### config.mk
export PLATFORM = ihp-sg13g2
export DESIGN_NAME = comparator_serial
export DESIGN_NICKNAME = d
export VERILOG_FILES = /design/src/rtl/comparator_serial.sv
export SDC_FILE = /design/constraint.sdc
export NUM_CORES = 1
export LEC_CHECK = 0
export BUFFER_PORTS_ARGS = -buffer_cell sg13g2_buf_2
export CAP_MARGIN = 20
export CORE_ASPECT_RATIO = 1.4
export CORE_MARGIN = 25
export CORE_UTILIZATION = 40
export CTS_CLUSTER_SIZE = 7
export DETAILED_ROUTE_END_ITERATION = 8
export PLACE_DENSITY = 0.65
export SLEW_MARGIN = 20
export SYNTH_ARGS = -nofsm -noshare
export SYNTH_HDL_FRONTEND = slang
export SYNTH_SLANG_ARGS = --single-unit
export TNS_END_PERCENT = 10
### constraint.sdc
create_clock -name clk -period 2.2 [get_ports clk]
set_input_delay 0.44 -clock clk [delete_from_list [all_inputs] [get_ports clk]]
set_output_delay 0.44 -clock clk [all_outputs]
set_load 0.01 [all_outputs]
### src/rtl/comparator_serial.sv
// comparator_serial
//
// Bit-serial magnitude comparator. A request captures operands a and b, then
// the block walks from the MSB down, one bit per clock, and stops at the first
// bit position where the operands differ. The result (gt/lt/eq) and the number
// of bit positions examined are registered and held until the next accept.
//
// Parameters
//   WIDTH   operand width in bits (>= 2)
//   SIGNED  1: two's-complement compare, 0: unsigned compare
//
// Ports
//   clk          clock, all state updates on the rising edge
//   rst_n        synchronous active-low reset
//   start_valid  request to compare a against b
//   start_ready  high only while idle; a request is accepted when both are high
//   a, b         operands, sampled on accept
//   busy         high while the scan is in progress
//   done         one-cycle pulse, result valid
//   gt, lt, eq   registered result, exactly one set after a completed compare
//   bits_used    bit positions examined for the last result
module comparator_serial #(
  parameter int unsigned WIDTH  = 32,
  parameter bit          SIGNED = 1'b1
) (
  input  logic                     clk,
  input  logic                     rst_n,
  input  logic                     start_valid,
  output logic                     start_ready,
  input  logic [WIDTH-1:0]         a,
  input  logic [WIDTH-1:0]         b,
  output logic                     busy,
  output logic                     done,
  output logic                     gt,
  output logic                     lt,
  output logic                     eq,
  output logic [$clog2(WIDTH):0]   bits_used
);

  localparam int unsigned IdxW = $clog2(WIDTH);
  localparam int unsigned CntW = IdxW + 1;
  localparam logic [IdxW-1:0] IdxMsb = IdxW'(WIDTH - 1);

  if (WIDTH < 2) begin : g_bad_width
    $error("comparator_serial: WIDTH must be at least 2");
  end

  typedef enum logic [1:0] {
    StIdle,
    StScan,
    StDone
  } state_e;

  state_e              state_q;
  logic [WIDTH-1:0]    a_q;
  logic [WIDTH-1:0]    b_q;
  logic [IdxW-1:0]     idx_q;

  // Bit pair under examination this cycle.
  logic bit_a;
  logic bit_b;
  logic at_msb;
  logic at_lsb;
  logic msb_is_sign;

  always_comb begin
    bit_a       = a_q[idx_q];
    bit_b       = b_q[idx_q];
    at_msb      = (idx_q == IdxMsb);
    at_lsb      = (idx_q == '0);
    // Only the top bit of a signed operand carries negative weight.
    msb_is_sign = SIGNED && at_msb;
  end

  always_ff @(posedge clk) begin
    if (!rst_n) begin
      state_q     <= StIdle;
      a_q         <= '0;
      b_q         <= '0;
      idx_q       <= '0;
      start_ready <= 1'b1;
      busy        <= 1'b0;
      done        <= 1'b0;
      gt          <= 1'b0;
      lt          <= 1'b0;
      eq          <= 1'b0;
      bits_used   <= '0;
    end else begin
      unique case (state_q)
        StIdle: begin
          if (start_valid && start_ready) begin
            a_q         <= a;
            b_q         <= b;
            idx_q       <= IdxMsb;
            bits_used   <= '0;
            gt          <= 1'b0;
            lt          <= 1'b0;
            eq          <= 1'b0;
            start_ready <= 1'b0;
            busy        <= 1'b1;
            state_q     <= StScan;
          end
        end

        StScan: begin
          bits_used <= bits_used + CntW'(1);
          if (bit_a != bit_b) begin
            // A set sign bit marks the smaller operand; anywhere else a set
            // bit marks the larger one.
            if (msb_is_sign) begin
              gt <= bit_b;
              lt <= bit_a;
            end else begin
              gt <= bit_a;
              lt <= bit_b;
            end
            busy    <= 1'b0;
            done    <= 1'b1;
            state_q <= StDone;
          end else if (at_lsb) begin
            eq      <= 1'b1;
            busy    <= 1'b0;
            done    <= 1'b1;
            state_q <= StDone;
          end else begin
            idx_q <= idx_q - IdxW'(1);
          end
        end

        StDone: begin
          // Requests seen in this cycle are not accepted; start_ready only
          // rises for the following idle cycle.
          done        <= 1'b0;
          start_ready <= 1'b1;
          state_q     <= StIdle;
        end

        default: begin
          done        <= 1'b0;
          busy        <= 1'b0;
          start_ready <= 1'b1;
          state_q     <= StIdle;
        end
      endcase
    end
  end

  // Exactly one result flag accompanies every done pulse.
  a_result_onehot : assert property (
    @(posedge clk) disable iff (!rst_n) done |-> $onehot({gt, lt, eq})
  );

  // done is a single-cycle pulse.
  a_done_pulse : assert property (
    @(posedge clk) disable iff (!rst_n) done |=> !done
  );

  // busy and start_ready are never high together.
  a_ready_busy_excl : assert property (
    @(posedge clk) disable iff (!rst_n) !(busy && start_ready)
  );

endmodule

==> flow_metrics.py, run 1 <==
metrics = {
    "final_layout": {
        "post-route-util_pct": 51.14,
        "layout.nets": 724,
        "fin_cells": 668,
        "final_layout_size_suffix_gt1_share_pct": 17.22,
        "mostFrequentLayoutCell": "nand2_1",
        "area_growth_pct": 25.73,
        "layout_common_cells": "145 x nand2_1, 84 x buf_2, 83 x dfrbpq_1, 83 x tiehi, 70 x a21oi_1",
        "design_area_sq_um": 10120,
        "diodes": 0,
    },
    "logic_synthesis": {
        "synth-warning-count": 1,
        "synth_area_per_cell_sq_um": 17.17,
        "syn_inst": 469,
        "synth_cell_type_count": 34,
        "yosysSeqAreaShare_pct": 50.50,
        "ys_ff_latch": 83,
        "syn_area_sq_um": 8052,
    },
    "timing": {
        "tightest_slew_ps": 317.8,
        "max_slew_margin_pct": 87.32,
        "holdWs_ps": 294.1,
        "drv_fanout": 1,
        "slew_viol_final": 0,
        "setup_viol": 0,
        "fmax_mhz": 519.3,
        "timing.final.ws_setup_ps": 274.4,
        "rsz0062_at_grt": "no",
        "finalSetupTns_ps": 0,
        "min_period_ps": 1926,
        "hold_violations": 0,
        "period_share_pct": 87.53,
        "clock_skew_ps": 7.061,
    },
    "power": {
        "clockPowerShare_pct": 23.5,
        "power_switching_mw": 1.897,
        "p_leak_nw": 651.9,
        "p_int_mw": 4.901,
        "peakVddDrop_uv": 14220,
        "power_density_nw_per_um2": 671.5,
        "p_total_mw": 6.798,
        "share_seq_of_total_power_pct": 43.5,
        "switching_share_pct": 27.90,
        "combPwrFrac_pct": 33.1,
    },
    "critical_path": {
        "cp_slowest_cell": "dfrbpq_1",
        "max_stage_delay_ps": 280,
        "critPathMostFrequentCell": "buf_1",
        "crit_family": "buffers and inverters",
        "path_cells": "buf_1 > buf_1 > nor3_1 > nor4_2 > a22oi_1 > buf_1 > o21ai_1 > nand3_1 > a221oi_1",
        "cp_data_arrival_time_ps": 2080,
        "critPathBufInv": 3,
        "worst_ep_required_time_ps": 2350,
        "crit_fanout": 8,
        "end_kind": "flop",
        "crit_type": "flop to flop",
        "start_kind": "flop",
    },
    "cts": {
        "cts_root_buf": "buf_8",
        "cts.sinks": 83,
        "cts.htree.levels": 4,
        "cts_tree": "done",
        "insertion_delay_ps": 300,
        "max-clock-path-buffers": 2,
        "clkSlewWorstSetupHoldPaths_ps": 30,
        "cts-resized-gates": 0,
        "cts_buffers": 17,
        "postCtsHoldBufs": 0,
        "cts_setup_buffers": 0,
    },
    "placement": {
        "dp_cells": 638,
        "pre_cts_ws_ps": 278.7,
        "gp_congestion": 0.5071,
        "place_area_sq_um": 9304,
        "hpwl_mm": 12.94,
        "port_buffers": 78,
    },
    "die": {
        "ios": 79,
        "start_util_pct": 40.67,
        "die_w_um": 169.9,
        "design.die.area_sq_um": 37020,
        "well_tap_count": 0,
        "fp.coreArea_sq_um": 19800,
        "die_h_um": 217.9,
        "num_rows": 44,
    },
    "routing": {
        "routed_via_density": 5.371,
        "drc": 0,
        "drt_first_pass_iters": 4,
        "ant_nets": 0,
        "vias": 3588,
        "wl_per_cell_um": 23.89,
        "finalWirelength_mm": 15.96,
        "first_iter_violations": 162,
    },
    "global_routing": {
        "grt_pass1_vias": 3831,
        "grt_pass1_wl_mm": 25.06,
        "grt_antenna_before_repair": 0,
        "grt_max_degree": 17,
        "grt-ovfl-total": 0,
        "grt_usage_pct": 6.028,
    },
    "flow_run": {
        "maxCapViolCount": 0,
    },
    "hold_path": {
        "hold_path_class": "flop to flop",
    },
    "run_status": {
        "status": "complete, but fails checks",
        "violations": "max-fanout violations",
    },
}
-- power by group through the flow --
stage | Sequential, mW | Clock (mW) | Combinational, mW
global placement | 2.98 | 0 | 2.20
finish | 2.96 | 1.60 | 2.25
CTS | 2.96 | 1.63 | 2.26
detailed placement | 2.98 | 0 | 2.25
global route | 3.00 | 1.69 | 2.49
floorplan | 2.87 | 0 | 1.86
-- worst paths after layout --
| path | from | to | slack, ps | cells past startpoint |
|---|---|---|---|---|
| min | a_q[30] | a_q[30] | 290 | 2 |
| max | idx_q[0] | gt | 270 | 9 |
| max reg2reg | idx_q[0] | gt | 270 | 9 |
| min reg2reg | a_q[30] | a_q[30] | 290 | 2 |
-- area by class of cell --
cell class | instances | area (sq um)
Inverter | 7 | 38.10
Clock inverter | 13 | 70.76
Tie cell | 83 | 602.4
Sequential cell | 83 | 4066
Clock buffer | 17 | 749.3
Fill cell | 1179 | 9674
Timing Repair Buffer | 126 | 1181
Multi-Input combinational cell | 339 | 3417
-- synth_stat cells, drive strengths merged --
cell type / count / share of area [%]
nand2: 145 / 13
dfrbpq: 83 / 50
a21oi: 71 / 8.1
buf: 39 / 6.5
nor2: 29 / 2.6
mux2: 13 / 2.9
mux4: 13 / 6.2
nor3: 9 / 1.1
o21ai: 9 / 1.0
nand3: 8 / 0.90
a221oi: 7 / 1.3
inv: 7 / 0.47
nand4: 6 / 0.81
nand2b: 5 / 0.63
nand3b: 4 / 0.63
or2: 4 / 0.45
a21o: 3 / 0.47
xor2: 3 / 0.54
and3: 2 / 0.32
nor4: 2 / 0.54
or3: 2 / 0.34
a22oi: 1 / 0.13
and2: 1 / 0.11
nor2b: 1 / 0.16
or4: 1 / 0.18
tiehi: 1 / 0.090
-- state kept, by name, indices dropped and copies added (netlist names) --
| register | cells |
|---|---|
| busy | 1 |
| lt | 1 |
| start_ready | 1 |
| gt | 1 |
| done | 1 |
| idx_q | 5 |
| bits_used | 6 |
| eq | 1 |
| a_q | 32 |
| b_q | 32 |
| state_q | 2 |
-- cells by family (layout without fill, tap and decap cells) --
family	Yosys count	count (layout)	synth area share, %
AND/OR/NAND/NOR	219	219	21.86
AO/OA/AOI/OAI	91	91	10.95
flip-flops	83	83	50.50
buffers and inverters	46	163	6.985
multiplexers	26	26	9.081
XOR/XNOR	3	3	0.5408
other	1	83	0.09013
-- worst min-delay path, stage by stage (launching register included) --
cell,delay [ps]
dfrbpq_1,170
nand2_1,30
a21oi_1,50
-- metal layers --
metal | wire (um) | vias up | track usage, %
Metal1 | - | 1980 | -
Metal4 | 620 | 2 | 0.2643
Metal2 | 9088 | 1538 | 16.09
Metal5 | 10 | - | 0
Metal3 | 6236 | 68 | 8.576
(Power assumes the default switching activity.)
==> run 2: changes to the inputs <==
- BUFFER_PORTS_ARGS: -buffer_cell sg13g2_buf_2 -> -buffer_cell sg13g2_buf_4
==> run 2 against run 1 <==
The flow still finishes with violations (max-fanout violations). Clock skew increased by 13 ps. Flip-flop and latch count unchanged. Combinational power decreased by 4%. Register-to-register slack got worse by 20 ps. Clock-buffer cell count unchanged. Non-clock buffer count increased by 1. First-iteration DRC count increased by 38%. Routed wire length increased by 2.9%. Critical path type unchanged.
==> flow_metrics.py, run 2 (synthesis results as in run 1) <==
metrics = {
    "final_layout": {
        "design_area_sq_um": 10440,
        "layout.nets": 725,
        "diodes": 0,
        "post-route-util_pct": 52.72,
        "area_growth_pct": 29.63,
        "top_regs": "a_q x32, b_q x32, bits_used x6",
        "mostFrequentLayoutCell": "nand2_1",
        "fillers": 1146,
        "fin_cells": 669,
        "layout_common_cells": "145 x nand2_1, 83 x dfrbpq_1, 83 x tiehi",
        "final_layout_size_suffix_gt1_share_pct": 15.84,
    },
    "timing": {
        "setup_viol": 0,
        "max_slew_margin_pct": 88.85,
        "tightest_slew_ps": 279.7,
        "clock_skew_ps": 19.94,
        "fmax_mhz": 513.3,
        "period_share_pct": 88.56,
        "finalSetupTns_ps": 0,
        "drv_fanout": 1,
        "slew_viol_final": 0,
        "rsz0062_at_grt": "no",
        "hold_violations": 0,
        "min_period_ps": 1948,
    },
    "routing": {
        "wl_metal3_mm": 6.290,
        "drt_first_pass_iters": 4,
        "routed_via_density": 5.475,
        "vias": 3663,
        "wl_per_cell_um": 24.54,
        "first_iter_violations": 224,
        "topRoutingLayerUsed": "Metal4",
        "ant_nets": 0,
        "finalWirelength_mm": 16.42,
        "wl_metal4_um": 865,
        "drc": 0,
        "wl_metal2_mm": 9.262,
    },
    "global_routing": {
        "grt-ovfl-total": 0,
        "grt_pass1_vias": 3923,
        "grt_max_degree": 17,
        "grt_antenna_before_repair": 0,
        "grt_usage_pct": 6.315,
        "grt_pass1_wl_mm": 25.98,
    },
    "critical_path": {
        "endpoint": "gt",
        "critPathMostFrequentCell": "buf_1",
        "cp-startpoint": "idx_q[2]",
        "cp_num_cells": 10,
        "r2r_start": "idx_q[2]",
        "cp_data_arrival_time_ps": 2110,
        "critPathBufInv": 3,
        "worst_ep_required_time_ps": 2360,
        "rr_endpoint": "gt",
        "r2r_slack_ps": 250,
        "cp_slowest_cell": "dfrbpq_1",
        "start_kind": "flop",
        "path_cells": "buf_1 > buf_1 > mux4_1 > nor2_1 > nor4_2 > a22oi_1 > buf_1 > o21ai_1 > nand3_1 > a221oi_1",
        "crit_fanout": 7,
        "reg2regPathDepth": 10,
        "crit_family": "buffers and inverters",
        "max_stage_delay_ps": 270,
        "crit_type": "flop to flop",
        "end_kind": "flop",
    },
    "die": {
        "start_util_pct": 40.67,
        "die_w_um": 169.9,
        "well_tap_count": 0,
        "fp.coreArea_sq_um": 19800,
        "ios": 79,
        "design.die.area_sq_um": 37020,
        "die_h_um": 217.9,
        "num_rows": 44,
    },
    "cts": {
        "clkSlewWorstSetupHoldPaths_ps": 30,
        "cts-resized-gates": 0,
        "cts_root_buf": "buf_8",
        "insertion_delay_ps": 310,
        "postCtsHoldBufs": 0,
        "cts_setup_buffers": 0,
        "cts_buffers": 17,
        "cts_tree": "done",
        "max-clock-path-buffers": 2,
        "cts.sinks": 83,
        "cts.htree.levels": 4,
    },
    "power": {
        "clockPowerShare_pct": 23.9,
        "p_total_mw": 6.723,
        "combPwrFrac_pct": 32.2,
        "switching_share_pct": 28.31,
        "share_seq_of_total_power_pct": 43.9,
        "p_int_mw": 4.818,
        "power_switching_mw": 1.903,
        "power_density_nw_per_um2": 644.0,
        "peakVddDrop_uv": 13450,
        "p_leak_nw": 639.8,
    },
    "placement": {
        "port_buffers": 78,
        "dp_cells": 639,
        "place_area_sq_um": 9618,
        "gp_congestion": 0.5125,
        "hpwl_mm": 13.39,
    },
    "run_status": {
        "status": "complete, but fails checks",
        "violations": "max-fanout violations",
    },
    "flow_run": {
        "maxCapViolCount": 0,
    },
    "hold_path": {
        "hold_path_class": "flop to flop",
        "hold_path_startpoint": "a_q[16]",
    },
}
run 2: cell types whose count changed in the layout (fill, tap and decap cells not counted):
cell / delta
buf_1: +10
buf_2: -80
buf_4: +78
buf_8: -7
run 2: final cells by class:
class                   instances  area, sq um  share of cell area (%)
flip-flops and latches         83         4066                   38.95
inverters                       7        38.10                  0.3650
clock buffers                  17        749.3                   7.179
clock inverters                13        70.76                  0.6779
multi-input cells             339         3417                   32.73
tie cells                      83        602.4                   5.771
repair buffers                127         1495                   14.32
run 2: power groups by stage:
| stage | registers [mW] | clock network [mW] | logic (mW) |
|---|---|---|---|
| finish | 2.95 | 1.61 | 2.16 |
| global route | 2.99 | 1.71 | 2.44 |
| CTS | 2.96 | 1.64 | 2.18 |
| detailed placement | 2.98 | 0 | 2.17 |
| global placement | 2.96 | 0 | 2.13 |
| floorplan | 2.87 | 0 | 1.86 |
run 2: worst register-to-register path, delay by kind of cell (launching register included):
kind	cells	stage delay, ps
and+or+nand+nor	3	380
DFF	1	270
AOI/OAI and AO/OA	3	500
buffers and inverters	3	540
muxes	1	120
run 2: routing by layer:
| layer | vias up | GRT usage, % |
|---|---|---|
| Metal1 | 1975 | - |
| Metal2 | 1592 | 17.34 |
| Metal3 | 96 | 8.689 |
| Metal4 | 0 | 0.1682 |
| Metal5 | - | 0 |
run 2: worst min path at each step:
| stage | endpoint | slack [ps] | cells past startpoint |
|---|---|---|---|
| finish | a_q[16] | 300 | 2 |
| global route | b_q[10] | 240 | 3 |
| CTS | b_q[22] | 290 | 3 |
| detailed placement | a_q[9] | 290 | 2 |
| global placement | a_q[10] | 290 | 2 |
| floorplan | a_q[22] | 280 | 2 |
run 2: through the flow:
step	hold WS [ps]	setup slack [ps]
5_1_grt	237.2	58.60
2_1_floorplan	277.2	715.1
3_3_place_gp	285.6	344.7
4_1_cts	286.7	268.6
3_5_place_dp	292.2	293.0
6_report	295.8	251.8
==> run 3: changes to the inputs <==
- CORE_UTILIZATION: 40 -> 61
- PLACE_DENSITY: 0.65 -> 0.91
==> run 3 against run 2 <==
Clock-buffer cell count is the same. Total power shrank 8.4%. Routed wire length grew 3.5%. Fmax shrank 4.5%. The run still ends with max-fanout violations unresolved. Design area shrank 3.5%. Core utilization grew 26 points. Sequential share of layout area grew 1.4 points. Critical path depth shrank 1. Clock power shrank 39%. First-iteration DRC count grew 46%.
==> flow_metrics.py, run 3 (synthesis results as in run 1) <==
metrics = {
    "placement": {
        "port_buffers": 78,
        "dp_cells": 634,
        "hpwl_mm": 13.33,
        "gp_congestion": 0.5130,
    },
    "final_layout": {
        "diodes": 0,
        "layout_common_cells": "145 x nand2_1, 83 x dfrbpq_1, 83 x tiehi",
        "area_growth_pct": 25.08,
        "layout.nets": 720,
        "final_layout_size_suffix_gt1_share_pct": 15.81,
        "fin_cells": 664,
        "top_regs": "a_q x32, b_q x32, bits_used x6",
        "mostFrequentLayoutCell": "nand2_1",
    },
    "global_routing": {
        "grt_pass1_wl_mm": 26.92,
        "grt-ovfl-total": 0,
        "grt_pass1_vias": 3979,
        "grt_max_degree": 17,
        "grt_usage_pct": 8.844,
        "grt_antenna_before_repair": 0,
    },
    "cts": {
        "cts_root_buf": "buf_4",
        "clkSlewWorstSetupHoldPaths_ps": 40,
        "cts.htree.levels": 4,
        "max-clock-path-buffers": 2,
        "insertion_delay_ps": 340,
        "postCtsHoldBufs": 0,
        "cts-resized-gates": 0,
        "cts_setup_buffers": 0,
        "cts_tree": "done",
        "cts_buffers": 17,
        "cts.sinks": 83,
    },
    "timing": {
        "max_slew_margin_pct": 88.09,
        "clock_skew_ps": 4.606,
        "drv_fanout": 1,
        "finalSetupTns_ps": 0,
        "min_period_ps": 2040,
        "fmax_mhz": 490.3,
        "hold_violations": 0,
        "setup_viol": 0,
        "period_share_pct": 92.71,
        "slew_viol_final": 0,
        "tightest_slew_ps": 298.5,
        "rsz0062_at_grt": "no",
    },
    "routing": {
        "ant_nets": 0,
        "wl_metal4_mm": 1.011,
        "vias": 3937,
        "wl_metal3_mm": 6.140,
        "finalWirelength_mm": 17.00,
        "first_iter_violations": 327,
        "wl_metal2_mm": 9.846,
        "wl_per_cell_um": 25.60,
        "drt_first_pass_iters": 6,
        "routed_via_density": 5.929,
        "drc": 0,
    },
    "power": {
        "p_total_mw": 6.161,
        "power_switching_mw": 1.869,
        "share_seq_of_total_power_pct": 48.2,
        "p_leak_nw": 238.8,
        "combPwrFrac_pct": 36.0,
        "peakVddDrop_uv": 9893,
        "clockPowerShare_pct": 15.8,
        "p_int_mw": 4.291,
        "power_density_nw_per_um2": 611.7,
        "switching_share_pct": 30.34,
    },
    "critical_path": {
        "critPathMostFrequentCell": "buf_1",
        "crit_type": "flop to flop",
        "end_kind": "flop",
        "start_kind": "flop",
        "worst_ep_required_time_ps": 2400,
        "path_cells": "buf_1 > or3_1 > nor3_2 > a21o_1 > nor2_1 > buf_1 > buf_1 > nand2_1 > a21oi_1",
        "max_stage_delay_ps": 310,
        "critPathBufInv": 3,
        "crit_family": "buffers and inverters",
        "cp_slowest_cell": "dfrbpq_1",
        "cp_data_arrival_time_ps": 2240,
        "crit_fanout": 8,
    },
    "flow_run": {
        "maxCapViolCount": 0,
    },
    "die": {
        "well_tap_count": 0,
        "design.die.area_sq_um": 27350,
        "ios": 79,
        "die_h_um": 185.9,
        "num_rows": 35,
        "die_w_um": 147.1,
        "fp.coreArea_sq_um": 12760,
        "start_util_pct": 63.08,
    },
    "run_status": {
        "status": "complete, but fails checks",
        "violations": "max-fanout violations",
    },
    "hold_path": {
        "hold_path_class": "input pin to flop",
    },
}
## run 3: cell count changes in the layout (fill, tap and decap cells not counted)
cell,change
buf_8,+17
buf_2,-3
buf_1,-4
buf_16,-16
buf_4,+1
## run 3: final cells by class
cell class | count | area [sq um]
clock buffer | 17 | 391.9
clock inverter | 13 | 70.76
fill | 510 | 2693
inverter | 7 | 38.10
multi-input combinational | 339 | 3417
sequential | 83 | 4066
tie | 83 | 602.4
timing repair buffer | 122 | 1486
## run 3: final timing paths
path | start | end | slack, ps | cells after the start
worst min register to register | b_q[26] | b_q[26] | 310 | 2
worst min-delay path | b[21] | b_q[21] | 270 | 3
worst max register to register | idx_q[0] | a_q[16] | 160 | 9
worst max-delay path | idx_q[0] | a_q[16] | 160 | 9
## run 3: layer usage
layer   GRT usage, %  vias to the layer above  share of wire [%]
Metal2         25.58                     1817                 58
Metal5             0                        -                  0
Metal3         11.24                      151                 36
Metal1             -                     1969                  -
Metal4        0.4601                        0                5.9
## run 3: metrics by stage
stage	utilization [%]	hold slack, ps	setup WS (ps)	area (sq um)
6_report	78.91	274.3	160.4	10070
5_1_grt	78.91	242.2	24.11	10070
4_1_cts	78.91	257.7	191.8	10070
3_5_place_dp	75.28	290.1	231.1	9609
3_3_place_gp	75.28	286.4	342.7	9609
2_1_floorplan	-	277.2	715.1	8647
## run 3: tightest hold or removal path, delay by kind of cell
family                 cells  cell delay [ps]
AND/OR/NAND/NOR            1               30
AO/OA/AOI/OAI              1               50
buffers and inverters      1               60
## run 3: power groups by stage
stage	Combinational, mW	Sequential (mW)	Clock (mW)
5_1_grt	2.44	3.00	1.06
6_report	2.22	2.97	0.976
3_5_place_dp	2.16	2.98	0
3_3_place_gp	2.07	2.96	0
4_1_cts	2.19	2.97	0.989
2_1_floorplan	1.86	2.87	0
